**config.mk**
```make
export PLATFORM = ihp-sg13g2
export DESIGN_NAME = phy_rx_sync_flat
export DESIGN_NICKNAME = d
export VERILOG_FILES = /design/src/rtl/phy_rx_sync_if.sv /design/src/rtl/phy_rx_sync.sv /design/src/flat_wrapper.sv
export SDC_FILE = /design/constraint.sdc
export NUM_CORES = 1
export LEC_CHECK = 0
export BUFFER_PORTS_ARGS = -buffer_cell sg13g2_buf_2
export CORE_AREA = 25 25 132 135
export CTS_CLUSTER_DIAMETER = 60
export DETAILED_ROUTE_END_ITERATION = 6
export DIE_AREA = 0 0 157 160
export GPL_TIMING_DRIVEN = 0
export PLACE_DENSITY = 0.66
export SYNTH_ARGS = -nofsm -noshare
export SYNTH_HDL_FRONTEND = slang
export SYNTH_SLANG_ARGS = --single-unit
export TNS_END_PERCENT = 20
```
**constraint.sdc**
```tcl
create_clock -name clk_8f -period 4.5 [get_ports clk_8f]
set_clock_uncertainty 0.05 [all_clocks]
set_input_delay 0.675 -clock clk_8f [delete_from_list [all_inputs] [get_ports clk_8f]]
set_output_delay 0.675 -clock clk_8f [all_outputs]
set_load 0.02 [all_outputs]
```
**src/rtl/phy_rx_sync_if.sv**
```systemverilog
`default_nettype none
// ============================================================================
// Module   : phy_rx_sync_if
// Brief    : Serial-in / aligned-byte-out bundle for the multi-lane receiver.
// Revision : 1.0  initial release
// ============================================================================
interface phy_rx_sync_if #(
    parameter int LANES = 2
);
    logic                 enable_i;
    logic [LANES-1:0]     serial_in_i;
    logic [8*LANES-1:0]   data_out_o;
    logic [LANES-1:0]     valid_out_o;
    logic [LANES-1:0]     byte_stb_o;
    logic [LANES-1:0]     lock_o;
    logic                 all_locked_o;

    modport master (
        output enable_i, serial_in_i,
        input  data_out_o, valid_out_o, byte_stb_o, lock_o, all_locked_o
    );

    modport slave (
        input  enable_i, serial_in_i,
        output data_out_o, valid_out_o, byte_stb_o, lock_o, all_locked_o
    );
endinterface
`default_nettype wire

```
**src/rtl/phy_rx_sync.sv**
```systemverilog
`default_nettype none
// ============================================================================
// Module   : phy_rx_sync
// Brief    : Per-lane deserialiser with comma hunt, lock and starvation re-hunt.
// Revision : 1.0  initial release
// ============================================================================
module phy_rx_sync #(
    parameter int         LANES      = 2,
    parameter logic [7:0] COMMA      = 8'hBC,
    parameter int         LOCK_COUNT = 4,
    parameter int         MAX_GAP    = 16
) (
    input  logic          clk_8f,
    input  logic          reset,
    phy_rx_sync_if.slave  bus
);

    localparam int RUN_W = $clog2(LOCK_COUNT + 1);
    localparam int GAP_W = $clog2(MAX_GAP + 2);
    localparam logic [RUN_W-1:0] RUN_ONE  = RUN_W'(1);
    localparam logic [RUN_W-1:0] RUN_LOCK = RUN_W'(LOCK_COUNT);
    localparam logic [GAP_W-1:0] GAP_ONE  = GAP_W'(1);
    localparam logic [GAP_W-1:0] GAP_MAX  = GAP_W'(MAX_GAP);

    typedef enum logic [1:0] {
        HUNT   = 2'd0,
        SYNC   = 2'd1,
        LOCKED = 2'd2
    } state_t;

    logic [LANES-1:0] lock_d;
    logic             all_locked_q;

    for (genvar i = 0; i < LANES; i++) begin : g_lane
        // Only 7 bits of history are needed: the window appends the live bit.
        logic [6:0]       sr_q;
        logic [7:0]       w;
        logic             is_comma;
        logic             boundary;
        state_t           state_q, state_d;
        logic [2:0]       bit_q, bit_d;
        logic [RUN_W-1:0] run_q, run_d;
        logic [GAP_W-1:0] gap_q, gap_d, gap_inc;
        logic [7:0]       data_q, data_d;
        logic             valid_q, valid_d;
        logic             stb_q, stb_d;
        logic             lock_q;

        assign w        = {sr_q, bus.serial_in_i[i]};
        assign is_comma = (w == COMMA);
        assign boundary = (bit_q == 3'd7);
        assign gap_inc  = gap_q + GAP_ONE;

        always_comb begin
            state_d = state_q;
            bit_d   = bit_q + 3'd1;
            run_d   = run_q;
            gap_d   = gap_q;
            data_d  = data_q;
            valid_d = valid_q;
            stb_d   = 1'b0;
            if (!bus.enable_i) begin
                state_d = HUNT;
                bit_d   = '0;
                run_d   = '0;
                gap_d   = '0;
                valid_d = 1'b0;
            end else begin
                unique case (state_q)
                    HUNT: begin
                        bit_d   = '0;
                        valid_d = 1'b0;
                        if (is_comma) begin
                            run_d   = RUN_ONE;
                            gap_d   = '0;
                            state_d = (LOCK_COUNT == 1) ? LOCKED : SYNC;
                        end
                    end
                    SYNC: begin
                        if (boundary) begin
                            if (is_comma) begin
                                run_d = run_q + RUN_ONE;
                                if (run_d == RUN_LOCK) begin
                                    state_d = LOCKED;
                                    gap_d   = '0;
                                end
                            end else begin
                                state_d = HUNT;
                                run_d   = '0;
                            end
                        end
                    end
                    LOCKED: begin
                        if (boundary) begin
                            stb_d   = 1'b1;
                            data_d  = w;
                            valid_d = !is_comma;
                            if (is_comma) begin
                                gap_d = '0;
                            end else if (gap_inc > GAP_MAX) begin
                                // Starved byte is still strobed, but flagged invalid.
                                state_d = HUNT;
                                valid_d = 1'b0;
                                gap_d   = '0;
                                run_d   = '0;
                            end else begin
                                gap_d = gap_inc;
                            end
                        end
                    end
                    default: state_d = HUNT;
                endcase
            end
        end

        assign lock_d[i] = (state_d == LOCKED);

        always_ff @(posedge clk_8f or posedge reset) begin
            if (reset) begin
                sr_q    <= '0;
                state_q <= HUNT;
                bit_q   <= '0;
                run_q   <= '0;
                gap_q   <= '0;
                data_q  <= '0;
                valid_q <= 1'b0;
                stb_q   <= 1'b0;
                lock_q  <= 1'b0;
            end else begin
                sr_q    <= w[6:0];
                state_q <= state_d;
                bit_q   <= bit_d;
                run_q   <= run_d;
                gap_q   <= gap_d;
                data_q  <= data_d;
                valid_q <= valid_d;
                stb_q   <= stb_d;
                lock_q  <= lock_d[i];
            end
        end

        assign bus.data_out_o[8*i +: 8] = data_q;
        assign bus.valid_out_o[i]       = valid_q;
        assign bus.byte_stb_o[i]        = stb_q;
        assign bus.lock_o[i]            = lock_q;
    end

    always_ff @(posedge clk_8f or posedge reset) begin
        if (reset) begin
            all_locked_q <= 1'b0;
        end else begin
            all_locked_q <= &lock_d;
        end
    end

    assign bus.all_locked_o = all_locked_q;

endmodule
`default_nettype wire

```
**src/flat_wrapper.sv**
```systemverilog
// flat-port wrapper written by rule: the top's interface ports become plain ports
module phy_rx_sync_flat 
#(
    parameter int         LANES      = 2,
    parameter logic [7:0] COMMA      = 8'hBC,
    parameter int         LOCK_COUNT = 4,
    parameter int         MAX_GAP    = 16
)
  (clk_8f, reset, bus_enable_i, bus_serial_in_i, bus_data_out_o, bus_valid_out_o, bus_byte_stb_o, bus_lock_o, bus_all_locked_o);
  phy_rx_sync_if #(.LANES(LANES)) bus_i ();
  input  logic clk_8f;
  input  logic reset;
  input wire logic [$bits(bus_i.enable_i)-1:0] bus_enable_i;
  input wire logic [$bits(bus_i.serial_in_i)-1:0] bus_serial_in_i;
  output wire logic [$bits(bus_i.data_out_o)-1:0] bus_data_out_o;
  output wire logic [$bits(bus_i.valid_out_o)-1:0] bus_valid_out_o;
  output wire logic [$bits(bus_i.byte_stb_o)-1:0] bus_byte_stb_o;
  output wire logic [$bits(bus_i.lock_o)-1:0] bus_lock_o;
  output wire logic [$bits(bus_i.all_locked_o)-1:0] bus_all_locked_o;
  assign bus_i.enable_i = bus_enable_i;
  assign bus_i.serial_in_i = bus_serial_in_i;
  assign bus_data_out_o = bus_i.data_out_o;
  assign bus_valid_out_o = bus_i.valid_out_o;
  assign bus_byte_stb_o = bus_i.byte_stb_o;
  assign bus_lock_o = bus_i.lock_o;
  assign bus_all_locked_o = bus_i.all_locked_o;
  phy_rx_sync #(.LANES(LANES), .COMMA(COMMA), .LOCK_COUNT(LOCK_COUNT), .MAX_GAP(MAX_GAP)) u_core (.clk_8f(clk_8f), .reset(reset), .bus(bus_i));
endmodule
```
**ihp-sg13g2_excerpts/config.mk**
```make
# Some lines of ihp-sg13g2/config.mk
# The design's config.mk overrides what is set with ?=.
export DONT_USE_CELLS += \
sg13g2_lgcp_1 \
sg13g2_sighold \
sg13g2_slgcp_1 \
sg13g2_dfrbp_2
export IO_PLACER_V ?= Metal2
export IO_PLACER_H ?= Metal3
export MIN_ROUTING_LAYER    ?= Metal2
export MAX_ROUTING_LAYER    ?= Metal5
```
**ihp-sg13g2_excerpts/tech.lef**
```lef
# Some lines of ihp-sg13g2/lef/sg13g2_tech.lef
LAYER Metal1
  TYPE ROUTING ;
  DIRECTION HORIZONTAL ;
  PITCH 0.42 ;
  WIDTH 0.16 ;
END Metal1
LAYER Metal2
  TYPE ROUTING ;
  DIRECTION VERTICAL ;
  PITCH 0.48 ;
  WIDTH 0.20 ;
END Metal2
LAYER Metal3
  TYPE ROUTING ;
  DIRECTION HORIZONTAL ;
  PITCH 0.42 ;
  WIDTH 0.20 ;
END Metal3
LAYER Metal4
  TYPE ROUTING ;
  DIRECTION VERTICAL ;
  PITCH 0.48 ;
  WIDTH 0.20 ;
END Metal4
LAYER Metal5
  TYPE ROUTING ;
  DIRECTION HORIZONTAL ;
  PITCH 0.42 ;
  WIDTH 0.20 ;
END Metal5
# Some lines of ihp-sg13g2/lef/sg13g2_stdcell.lef
SITE CoreSite
  CLASS CORE ;
  SIZE 0.48 BY 3.78 ;
END CoreSite
```
**ihp-sg13g2_excerpts/setRC.tcl**
```tcl
# Some lines of ihp-sg13g2/setRC.tcl
# Resistance in kohm and capacitance in pF, per um of wire. Final timing uses extracted values instead.
set_layer_rc -layer Metal2 -resistance 2.53519E-03 -capacitance 1.69121E-04
set_layer_rc -layer Metal3 -resistance 1.54329E-03 -capacitance 1.82832E-04
set_layer_rc -layer Metal4 -resistance 6.31424E-04 -capacitance 1.66454E-04
set_layer_rc -layer Metal5 -resistance 6.84051E-04 -capacitance 8.57431E-05
set_wire_rc -signal -resistance 2.07259E-03 -capacitance 1.73072E-04
set_wire_rc -clock -resistance 2.48603E-03 -capacitance 1.44812E-04
```
**ihp-sg13g2_excerpts/cells.lib**
```liberty
/* An excerpt, not the whole library; the values are those that the flow read. It holds, for a
   selection of cell families, the type with the most instances after synthesis of the first run. It
   also covers part of the worst setup path after synthesis of the first run. Some of that path's
   arcs have their delay table, with only the index points near the path's slews and loads. Of an
   arc's conditions, only those that set its delay on the path are kept. Other cells, attributes and
   tables are omitted. */
/* ihp-sg13g2/lib/sg13g2_stdcell_typ_1p20V_25C.lib */
library (sg13g2_stdcell_typ_1p20V_25C) {
  delay_model : table_lookup;
  capacitive_load_unit (1,pf);
  leakage_power_unit : "1pW";
  time_unit : "1ns";
  voltage_unit : "1V";
  nom_temperature : 25;
  nom_voltage : 1.2;
  operating_conditions (sg13g2_stdcell_typ_1p20V_25C) {
    process : 1;
    temperature : 25;
    voltage : 1.2;
  }
  lu_table_template (TIMING_DELAY_7x7ds1) {
    variable_1 : input_net_transition;
    variable_2 : total_output_net_capacitance;
  }
  cell (sg13g2_and4_1) {
    area : 14.5152;
    pin (X) {
      direction : "output";
      function : "(A*B*C*D)";
      timing () {
        related_pin : "A";
        timing_sense : positive_unate;
        timing_type : combinational;
        cell_rise (TIMING_DELAY_7x7ds1) {
          index_1 ("0.0186, 0.0966");
          index_2 ("0.001, 0.0234");
          values ( \
            "0.113783, 0.19665", \
            "0.14386, 0.227413" \
          );
        }
      }
    }
    pin (A) {
      direction : "input";
      capacitance : 0.00236977;
      rise_capacitance : 0.0023564;
      fall_capacitance : 0.00238314;
    }
    pin (B) {
      direction : "input";
      capacitance : 0.00249579;
      rise_capacitance : 0.00253026;
      fall_capacitance : 0.00246131;
    }
    pin (C) {
      direction : "input";
      capacitance : 0.00249119;
      rise_capacitance : 0.00253497;
      fall_capacitance : 0.00244741;
    }
    pin (D) {
      direction : "input";
      capacitance : 0.00249915;
      rise_capacitance : 0.00255237;
      fall_capacitance : 0.00244592;
    }
  }
  cell (sg13g2_buf_2) {
    area : 9.072;
    pin (X) {
      direction : "output";
      function : "A";
      timing () {
        related_pin : "A";
        timing_sense : positive_unate;
        timing_type : combinational;
        cell_rise (TIMING_DELAY_7x7ds1) {
          index_1 ("0.0186, 0.0966");
          index_2 ("0.001, 0.0468");
          values ( \
            "0.0560683, 0.126202", \
            "0.0935084, 0.164723" \
          );
        }
      }
    }
    pin (A) {
      direction : "input";
      capacitance : 0.00261926;
      rise_capacitance : 0.002663;
      fall_capacitance : 0.00257552;
    }
  }
  cell (sg13g2_dfrbpq_1) {
    area : 48.9888;
    cell_leakage_power : 510.516;
    pin (Q) {
      direction : "output";
      function : "IQ";
    }
    pin (CLK) {
      direction : "input";
      capacitance : 0.00276968;
      rise_capacitance : 0.00296935;
      fall_capacitance : 0.00253673;
    }
    pin (D) {
      direction : "input";
      capacitance : 0.00141962;
      rise_capacitance : 0.00140953;
      fall_capacitance : 0.00142972;
    }
    pin (RESET_B) {
      direction : "input";
      capacitance : 0.00508666;
      rise_capacitance : 0.00509659;
      fall_capacitance : 0.00507838;
    }
    ff (IQ,IQN) {
      clear : "RESET_B'";
      clocked_on : "CLK";
      next_state : "D";
    }
  }
  cell (sg13g2_mux2_1) {
    area : 18.144;
    cell_leakage_power : 246.339;
    pin (X) {
      direction : "output";
      function : "(!S*A0)+(S*A1)";
      timing () {
        related_pin : "S";
        timing_sense : negative_unate;
        timing_type : combinational;
        when : "(A0 * !A1)";
        cell_fall (TIMING_DELAY_7x7ds1) {
          index_1 ("0.0966, 0.174");
          index_2 ("0.001, 0.0234");
          values ( \
            "0.171992, 0.237997", \
            "0.193266, 0.259153" \
          );
        }
      }
    }
    pin (A0) {
      direction : "input";
      capacitance : 0.00278055;
      rise_capacitance : 0.00282301;
      fall_capacitance : 0.00273808;
    }
    pin (A1) {
      direction : "input";
      capacitance : 0.00288461;
      rise_capacitance : 0.0029269;
      fall_capacitance : 0.00284232;
    }
    pin (S) {
      direction : "input";
      capacitance : 0.00505031;
      rise_capacitance : 0.00509659;
      fall_capacitance : 0.00500403;
    }
  }
  cell (sg13g2_nand2_1) {
    area : 7.2576;
    cell_leakage_power : 81.2456;
    pin (Y) {
      direction : "output";
      function : "!(A*B)";
    }
    pin (A) {
      direction : "input";
      capacitance : 0.00288593;
      rise_capacitance : 0.00292764;
      fall_capacitance : 0.00284422;
    }
    pin (B) {
      direction : "input";
      capacitance : 0.00297812;
      rise_capacitance : 0.00309603;
      fall_capacitance : 0.0028602;
    }
  }
  cell (sg13g2_nor2_1) {
    area : 7.2576;
    cell_leakage_power : 82.9235;
    pin (Y) {
      direction : "output";
      function : "!(A+B)";
    }
    pin (A) {
      direction : "input";
      capacitance : 0.00304068;
      rise_capacitance : 0.00301218;
      fall_capacitance : 0.00306918;
    }
    pin (B) {
      direction : "input";
      capacitance : 0.00291906;
      rise_capacitance : 0.00299277;
      fall_capacitance : 0.00284534;
    }
  }
  cell (sg13g2_nor2b_1) {
    area : 9.072;
    pin (Y) {
      direction : "output";
      function : "!(A+!B_N)";
      timing () {
        related_pin : "A";
        timing_sense : negative_unate;
        timing_type : combinational;
        cell_rise (TIMING_DELAY_7x7ds1) {
          index_1 ("0.0186, 0.0966, 0.174");
          index_2 ("0.001, 0.0234, 0.039");
          values ( \
            "0.035322, 0.168088, 0.258256", \
            "0.0582541, 0.20336, 0.293643", \
            "0.0706163, 0.236802, 0.328509" \
          );
        }
      }
    }
    pin (A) {
      direction : "input";
      capacitance : 0.00292348;
      rise_capacitance : 0.00299738;
      fall_capacitance : 0.00284958;
    }
    pin (B_N) {
      direction : "input";
      capacitance : 0.00226593;
      rise_capacitance : 0.00229613;
      fall_capacitance : 0.00223574;
    }
  }
  cell (sg13g2_nor3_2) {
    area : 16.3296;
    pin (Y) {
      direction : "output";
      function : "!(A+B+C)";
      timing () {
        related_pin : "A";
        timing_sense : negative_unate;
        timing_type : combinational;
        cell_rise (TIMING_DELAY_7x7ds1) {
          index_1 ("0.0186, 0.0966");
          index_2 ("0.001, 0.0468");
          values ( \
            "0.0698204, 0.274513", \
            "0.0948904, 0.301871" \
          );
        }
      }
    }
    pin (A) {
      direction : "input";
      capacitance : 0.00575969;
      rise_capacitance : 0.00569391;
      fall_capacitance : 0.00582547;
    }
    pin (B) {
      direction : "input";
      capacitance : 0.0057518;
      rise_capacitance : 0.00575015;
      fall_capacitance : 0.00575344;
    }
    pin (C) {
      direction : "input";
      capacitance : 0.00557185;
      rise_capacitance : 0.00574315;
      fall_capacitance : 0.00540054;
    }
  }
  cell (sg13g2_nor4_1) {
    area : 10.8864;
    pin (Y) {
      direction : "output";
      function : "!(A+B+C+D)";
      timing () {
        related_pin : "D";
        timing_sense : negative_unate;
        timing_type : combinational;
        cell_fall (TIMING_DELAY_7x7ds1) {
          index_1 ("0.0186, 0.0966");
          index_2 ("0.001, 0.0234");
          values ( \
            "0.0254532, 0.076734", \
            "0.0511428, 0.123533" \
          );
        }
      }
    }
    pin (A) {
      direction : "input";
      capacitance : 0.00298675;
      rise_capacitance : 0.0029524;
      fall_capacitance : 0.00302109;
    }
    pin (B) {
      direction : "input";
      capacitance : 0.003003;
      rise_capacitance : 0.00299387;
      fall_capacitance : 0.00301212;
    }
    pin (C) {
      direction : "input";
      capacitance : 0.00297233;
      rise_capacitance : 0.00298617;
      fall_capacitance : 0.00295848;
    }
    pin (D) {
      direction : "input";
      capacitance : 0.00283259;
      rise_capacitance : 0.00292446;
      fall_capacitance : 0.00274073;
    }
  }
  cell (sg13g2_o21ai_1) {
    area : 9.072;
    cell_leakage_power : 126.64;
    pin (Y) {
      direction : "output";
      function : "!((A1+A2)*B1)";
    }
    pin (A1) {
      direction : "input";
      capacitance : 0.00337155;
      rise_capacitance : 0.00346418;
      fall_capacitance : 0.00327892;
    }
    pin (A2) {
      direction : "input";
      capacitance : 0.0033406;
      rise_capacitance : 0.00352754;
      fall_capacitance : 0.00315366;
    }
    pin (B1) {
      direction : "input";
      capacitance : 0.00320963;
      rise_capacitance : 0.00329962;
      fall_capacitance : 0.00311964;
    }
  }
}
```
# The excerpt's cells in the synthesized netlist of the first run
# synth_cells_by_type
cell_type,n,total_area_um2
dfrbpq_1,61,2988.3
o21ai_1,22,199.6
mux2_1,19,344.7
nand2_1,16,116.1
nor2_1,14,101.6
buf_2,9,81.6
nor2b_1,9,81.6
nor4_1,6,65.3
nor3_2,1,16.3
and4_1,1,14.5
other types (22),106,1110.3
all cells,264,5120.1

# Worst setup path after synthesis of the first run, arc by arc
# No wires, ideal clock.
# synth_launch
path_kind,input port to flip-flop
input_arrival_ns,0.6750
# synth_arcs
cell_type,pins,edges,in_slew_ns,output_load_pF,arc_delay_ns,t_out_ns
nor2b_1,A to Y,fall to rise,0.0000,0.0053,0.0545,0.7295
and4_1,A to X,rise to rise,0.0622,0.0027,0.1368,0.8663
buf_2,A to X,rise to rise,0.0380,0.0299,0.1098,0.9761
nor4_1,D to Y,rise to fall,0.0716,0.0058,0.0570,1.0332
nor3_2,A to Y,fall to rise,0.0520,0.0122,0.1306,1.1638
mux2_1,S to X,rise to fall,0.1241,0.0014,0.1808,1.3446
# synth_capture
t_arrival_ns,1.3446
required_time_ns,4.3281
setup_slack_ns,2.9835

==> flow_summary.ini, run 1 <==
[status]
outcome = complete, but fails checks
violations = max-fanout violations

[floorplan]
row_count = 28
initial_core_util_pct = 45.4
num_io_pins = 28
dieWidth_um = 157
design.core.area_um2 = 11300
dieArea_um2 = 25100
die_h_um = 160
n_tap_cell = 0

[pwr]
p_int_uw = 1010
seqPwrFrac_pct = 63.0
p_leak_uw = 0.365
vdd_ir_drop_max_mv = 1.80
power_per_cell_area_nw_per_um2 = 199
p_sw_share_pct = 13.8
finalPower_uw = 1170
power.switching_uw = 162
clock_power_share_pct = 35.3
combPwrFrac_pct = 1.7

[synth]
synthFlopType = dfrbpq_1
yosys.area.top_type = dfrbpq_1
yosysWarnings = 1
syn_area_um2 = 5120
synthMostInstantiatedCell = dfrbpq_1
ys_seq_area_share_pct = 58.4
synth_seq_cells = 61
synth_top_area_share_pct = 58.4
netlist_instances = 264
syn_avg_cell_area_um2 = 19.4
ys_types = 32
synthTopCellsByArea = dfrbpq_1 58%, mux2_1 6.7%, o21ai_1 3.9%, and2_1 2.3%, nand2_1 2.3%
synth_common_cells = 61 x dfrbpq_1, 22 x o21ai_1, 19 x mux2_1, 16 x nand2_1, 14 x nor2_1
syn-num-nets = 269

[clock_tree]
clock-sinks = 61
cts_setup_buffers = 0
cts_buffer_depth = 2
cts_resized = 0
hold_buffers = 0
numCtsBuffers = 17
cts_root_buffer = buf_4
htreeDepth = 4
cts_tree = built
cts.clk_slew.worst_paths_ps = 30
clk_latency_ps = 330

[layout]
drive_gt1_share_pct = 19.5
nets = 333
regArea_um2 = 2990
final_cell_area_um2 = 5900
multi_input_area_um2 = 1910
n_fill_cell = 641
synthToLayoutAreaGrowth_pct = 15.3
final_cells = 329
diodes = 0

[worst_setup_path]
critPathSlowestCell = mux2_2
cpMostUsedCell = buf_2
critPathLaunchType = primary input
cp_top_family = buffers and inverters
r2r-end = u_core.g_lane[0].data_q[3]
path_cells = buf_2 -> buf_2 -> buf_1 -> nand2_1 -> nor2_1 -> buf_2 -> buf_1 -> mux2_2
critPathCapture = u_core.g_lane[0].data_q[3]
critPathKind = primary input to flop
crit_buf_inv = 5
worst_setup_path_end_kind = flop
cp_max_fo = 8
setup.worst_path.start = bus_enable_i
worst-path-stages = 8
cp_data_arrival_time_ps = 1720
r2r_slack_ps = 2990
required_ps = 4660
cpPeakStageDelay_ps = 230
timing.rr.start = u_core.g_lane[0].lock_q
reg2regPathDepth = 8

[timing]
rsz0062_at_grt = no
finalSetupViolCount = 0
max_freq_mhz = 640
period_minus_slack_ps = 1560
fanout_violations = 1
slew_viol_final = 0
hold_viol = 0
tns_ps = 0
finalCritPeriodShare_pct = 34.7
relSlewSlack_pct = 84.2
fin_ws_ps = 2940
tightestPinTransition_ps = 395

[placed_design]
placed_cell_area_um2 = 5500
gp_congestion = 0.514
dp_cells = 309
dpl.hpwl_mm = 5.72
io_buffers = 27
pre_cts_slack_ps = 2600

[grt]
grt.overflow.total = 0
antenna_found_initial = 0
grt_max_degree = 17
grt_pass1_vias = 2129
grt_pass1_wl_mm = 12.8
grt_usage_pct = 4.55

[route]
drt-total-wl_mm = 7.71
antenna_left = 0
dr.pass1.iters = 4
via_count = 2029
routedWlPerCell_um = 23.4
drt_iter0_markers = 117
drc = 0
viasPerCell = 6.17

[min_path]
hp-class = flop to flop
hold_depth = 0

[run]
cap_violations = 0
[stage by stage]
stage          util, %  hold WS [ps]
2_1_floorplan        -           151
3_3_place_gp      47.6           158
3_5_place_dp      48.7           158
4_1_cts           52.3           157
5_1_grt           52.3           168
6_report          52.3           163
[cells by family (layout without fill, tap and decap cells)]
logic type	count (synthesis)	count (layout)	synth area share, %
AO/OA/AOI/OAI	48	48	9.74
buffers and inverters	29	94	4.32
AND/OR/NAND/NOR	99	99	18.1
flip-flops	61	61	58.4
XOR/XNOR	4	4	1.13
multiplexers	23	23	8.29
[worst register-to-register path, delay by kind of cell, from the launching register on]
family	cells	stage delay [ps]
buffers and inverters	4	520
multiplexers	1	230
AND/OR/NAND/NOR	3	410
flip-flops	1	180
[final cells by class]
class | instances | share of cell area (%)
repair buffers | 45 | 6.36
plain buffers | 17 | 2.64
multi-input cells | 174 | 32.4
inverters | 12 | 1.11
clock inverters | 3 | 0.277
flip-flops and latches | 61 | 50.6
clock buffers | 17 | 6.64
[power by group through the flow]
stage / clock [uW] / sequential, uW / combinational (uW)
after floorplan: 0 / 746 / 13.1
after detailed placement: 0 / 746 / 20.6
after global placement: 0 / 748 / 17.9
after CTS: 423 / 739 / 20.8
after global routing: 449 / 740 / 23.0
final: 414 / 739 / 20.2
[flip-flops by register name (all words and copies together) (netlist names)]
| signal | flops |
|---|---|
| u_core.g_lane.data_q | 16 |
| u_core.g_lane.bit_q | 6 |
| u_core.g_lane.gap_q | 10 |
| u_core.g_lane.valid_q | 2 |
| u_core.g_lane.state_q | 2 |
| u_core.g_lane.lock_q | 2 |
| u_core.g_lane.sr_q | 14 |
| u_core.g_lane.run_q | 6 |
| u_core.g_lane.stb_q | 2 |
| u_core.bus.all_locked_o | 1 |
[routing by layer]
metal	global-route usage [%]	vias up	wire [um]
Metal5	0	-	0
Metal4	0	0	92
Metal3	8.41	24	3990
Metal2	9.84	911	3620
Metal1	-	1094	-
[layout by cell type (no fill, tap or decap), types with 2 or more instances in the layout]
master,n
buf_2,36
mux2_2,4
nor3_1,7
a21oi_1,10
and2_1,13
inv_1,15
nand4_1,7
nor4_1,6
a21oi_2,2
a21o_1,7
nor2_1,14
xnor2_1,3
nand3_1,9
buf_1,25
nor2b_1,9
nand2b_1,5
o21ai_1,22
buf_8,17
nand2_1,16
dfrbpq_1,61
a221oi_1,3
and3_1,2
a22oi_1,3
mux2_1,19
nand3b_1,6
[how the worst min path moves through the flow]
stage	end	slack [ps]	start
floorplan	u_core.g_lane[0].sr_q[6]	150	u_core.g_lane[0].sr_q[5]
global route	u_core.g_lane[0].sr_q[6]	170	u_core.g_lane[0].sr_q[5]
global placement	u_core.g_lane[0].sr_q[6]	160	u_core.g_lane[0].sr_q[5]
detailed placement	u_core.g_lane[0].sr_q[6]	160	u_core.g_lane[0].sr_q[5]
finish	u_core.g_lane[0].sr_q[6]	160	u_core.g_lane[0].sr_q[5]
CTS	u_core.g_lane[0].sr_q[6]	160	u_core.g_lane[0].sr_q[5]
No activity file was read; power rests on OpenSTA's default activity.
==> run 2, diff against run 1 <==
==> constraint.sdc (replaced) <==
create_clock -name clk_8f -period 1.6 [get_ports clk_8f]
set_clock_uncertainty 0.05 [all_clocks]
set_input_delay 0.24 -clock clk_8f [delete_from_list [all_inputs] [get_ports clk_8f]]
set_output_delay 0.24 -clock clk_8f [all_outputs]
set_load 0.02 [all_outputs]
==> run 2 against run 1 <==
Compared with the run above:
- the flow still finishes with violations (max-fanout violations)
- combinational power rose to 3.0 times the previous value
- critical path depth down 2
- via count up 0.59%
- setup slack worse by 2800 ps
- sequential power rose to 2.8 times the previous value
- cell count up 0.61%
- die area unchanged
- sequential share of layout area down 0.29 points
- routed wire length up 0.83%
- register-to-register slack worse by 2900 ps
- critical path type is now flop to flop
- critical endpoint is now u_core.g_lane[1].gap_q[4]
- highest routed layer unchanged
==> flow_summary.ini, run 2 (same netlist as run 1, synthesis figures left out) <==
[status]
outcome = complete, but fails checks
violations = max-fanout violations

[worst_setup_path]
cp_top_family = compound AO/OA/AOI/OAI gates
worst_setup_path_end_kind = flop
critPathLaunchType = flop
r2r_slack_ps = 130
path_cells = buf_8 -> buf_1 -> inv_1 -> a221oi_1 -> or2_2 -> mux2_1
cp_data_arrival_time_ps = 1630
cp_max_fo = 8
crit_buf_inv = 3
critPathKind = flop to flop
critPathSlowestCell = a221oi_1
required_ps = 1760
cpPeakStageDelay_ps = 370

[pwr]
combPwrFrac_pct = 1.8
p_leak_uw = 0.364
vdd_ir_drop_max_mv = 5.07
p_int_uw = 2850
power_per_cell_area_nw_per_um2 = 556
p_sw_share_pct = 13.8
finalPower_uw = 3300
power.switching_uw = 456
seqPwrFrac_pct = 62.9
clock_power_share_pct = 35.3

[layout]
final_util_pct = 52.7
largest_registers = u_core.g_lane.data_q: 16 flops, u_core.g_lane.sr_q: 14 flops, u_core.g_lane.gap_q: 10 flops
nets = 335
synthToLayoutAreaGrowth_pct = 16.0
largest_register_ffs = 16
final_common_cell = dfrbpq_1
n_fill_cell = 636
final_cell_area_um2 = 5940
regMostFlops = u_core.g_lane.data_q
drive_gt1_share_pct = 19.6
final_cell_mix = 61 x dfrbpq_1, 37 x buf_2, 24 x buf_1
diodes = 0

[grt]
antenna_found_initial = 0
grt_pass1_wl_mm = 12.9
grt_pass1_vias = 2140
grt.overflow.total = 0
grt_max_degree = 17
grt_usage_pct = 4.59

[route]
dr.pass1.iters = 4
drt-total-wl_mm = 7.77
antenna_left = 0
via_count = 2041
drt_iter0_markers = 126
drc = 0
viasPerCell = 6.17
routedWlPerCell_um = 23.5

[floorplan]
dieWidth_um = 157
design.core.area_um2 = 11300
initial_core_util_pct = 45.4
die_h_um = 160
n_tap_cell = 0
dieArea_um2 = 25100
num_io_pins = 28
row_count = 28

[min_path]
hp-class = primary input to flop

[timing]
max_freq_mhz = 681
rsz0062_at_grt = yes
relSlewSlack_pct = 84.7
hold_viol = 0
finalSetupViolCount = 0
period_minus_slack_ps = 1470
finalCritPeriodShare_pct = 91.8
fanout_violations = 1
slew_viol_final = 0
tightestPinTransition_ps = 383

[clock_tree]
cts_buffer_depth = 2
clock-sinks = 61
htreeDepth = 4
cts.clk_slew.worst_paths_ps = 30
cts_tree = built
cts_root_buffer = buf_4
numCtsBuffers = 17
clk_latency_ps = 330
cts_setup_buffers = 0

[placed_design]
dpl.hpwl_mm = 5.72
io_buffers = 27
placed_cell_area_um2 = 5500
gp_congestion = 0.514

[run]
cap_violations = 0
run 2: cell types whose count changed in the layout (fill, tap and decap cells not counted), sizes merged:
cell and delta:
dlygate4sd3 +2
run 2: what timing repair did:
action	in CTS	in global routing
setup endpoints to repair	0	9
hold buffers	2	0
gates resized for setup	0	1
endpoints found under the hold margin	2	0
run 2: path summary, 6_finish.rpt:
kind | from | endpoint | cells after the start
worst max-delay path | u_core.g_lane[1].state_q[0] | u_core.g_lane[1].gap_q[4] | 6
worst min-delay path | bus_enable_i | u_core.g_lane[1].bit_q[0] | 3
worst max register to register | u_core.g_lane[1].state_q[0] | u_core.g_lane[1].gap_q[4] | 6
worst min register to register | u_core.g_lane[0].sr_q[5] | u_core.g_lane[0].sr_q[6] | 0
max in group asynchronous | reset | u_core.g_lane[1].data_q[6] | 5
min in group asynchronous | reset | u_core.g_lane[1].data_q[1] | 3
run 2: metal layers:
metal	part of all wire [%]	vias to the layer above	GRT usage [%]	wire length [um]
Metal5	0	-	0	0
Metal4	1.5	0	0	117
Metal3	51	25	8.44	3980
Metal2	47	918	10.0	3670
Metal1	-	1098	-	-
run 2: worst reg2reg max path, stage delays in order (launching register included):
cell and delay [ps]:
dfrbpq_1 190, buf_8 80, buf_1 140, inv_1 140, a221oi_1 370, or2_2 230, mux2_1 160
run 2: through the flow:
stage	worst slack [ps]	TNS, ps	std cells	hold WS [ps]
after floorplan	31.7	0	264	151
after global placement	-390	-23190	291	158
after detailed placement	94.8	0	309	158
after CTS	84.9	0	331	118
after global routing	-18.6	-18.6	331	122
final	131	0	331	131
run 2: layout make-up:
type                       count  area [um^2]  area share (%)
sequential                    61         2990            50.3
inverter                      12         65.3            1.10
buffer                        17          156            2.63
timing repair buffer          47          410            6.90
multi-input combinational    174         1910            32.2
clock buffer                  17          392            6.60
clock inverter                 3         16.3           0.275
run 2: power by group through the flow:
stage	combinational, uW	sequential (uW)	clock (uW)
floorplan	36.7	2100	0
global placement	50.3	2100	0
detailed placement	57.9	2100	0
CTS	61.3	2080	1190
global route	67.8	2080	1260
finish	59.9	2080	1160
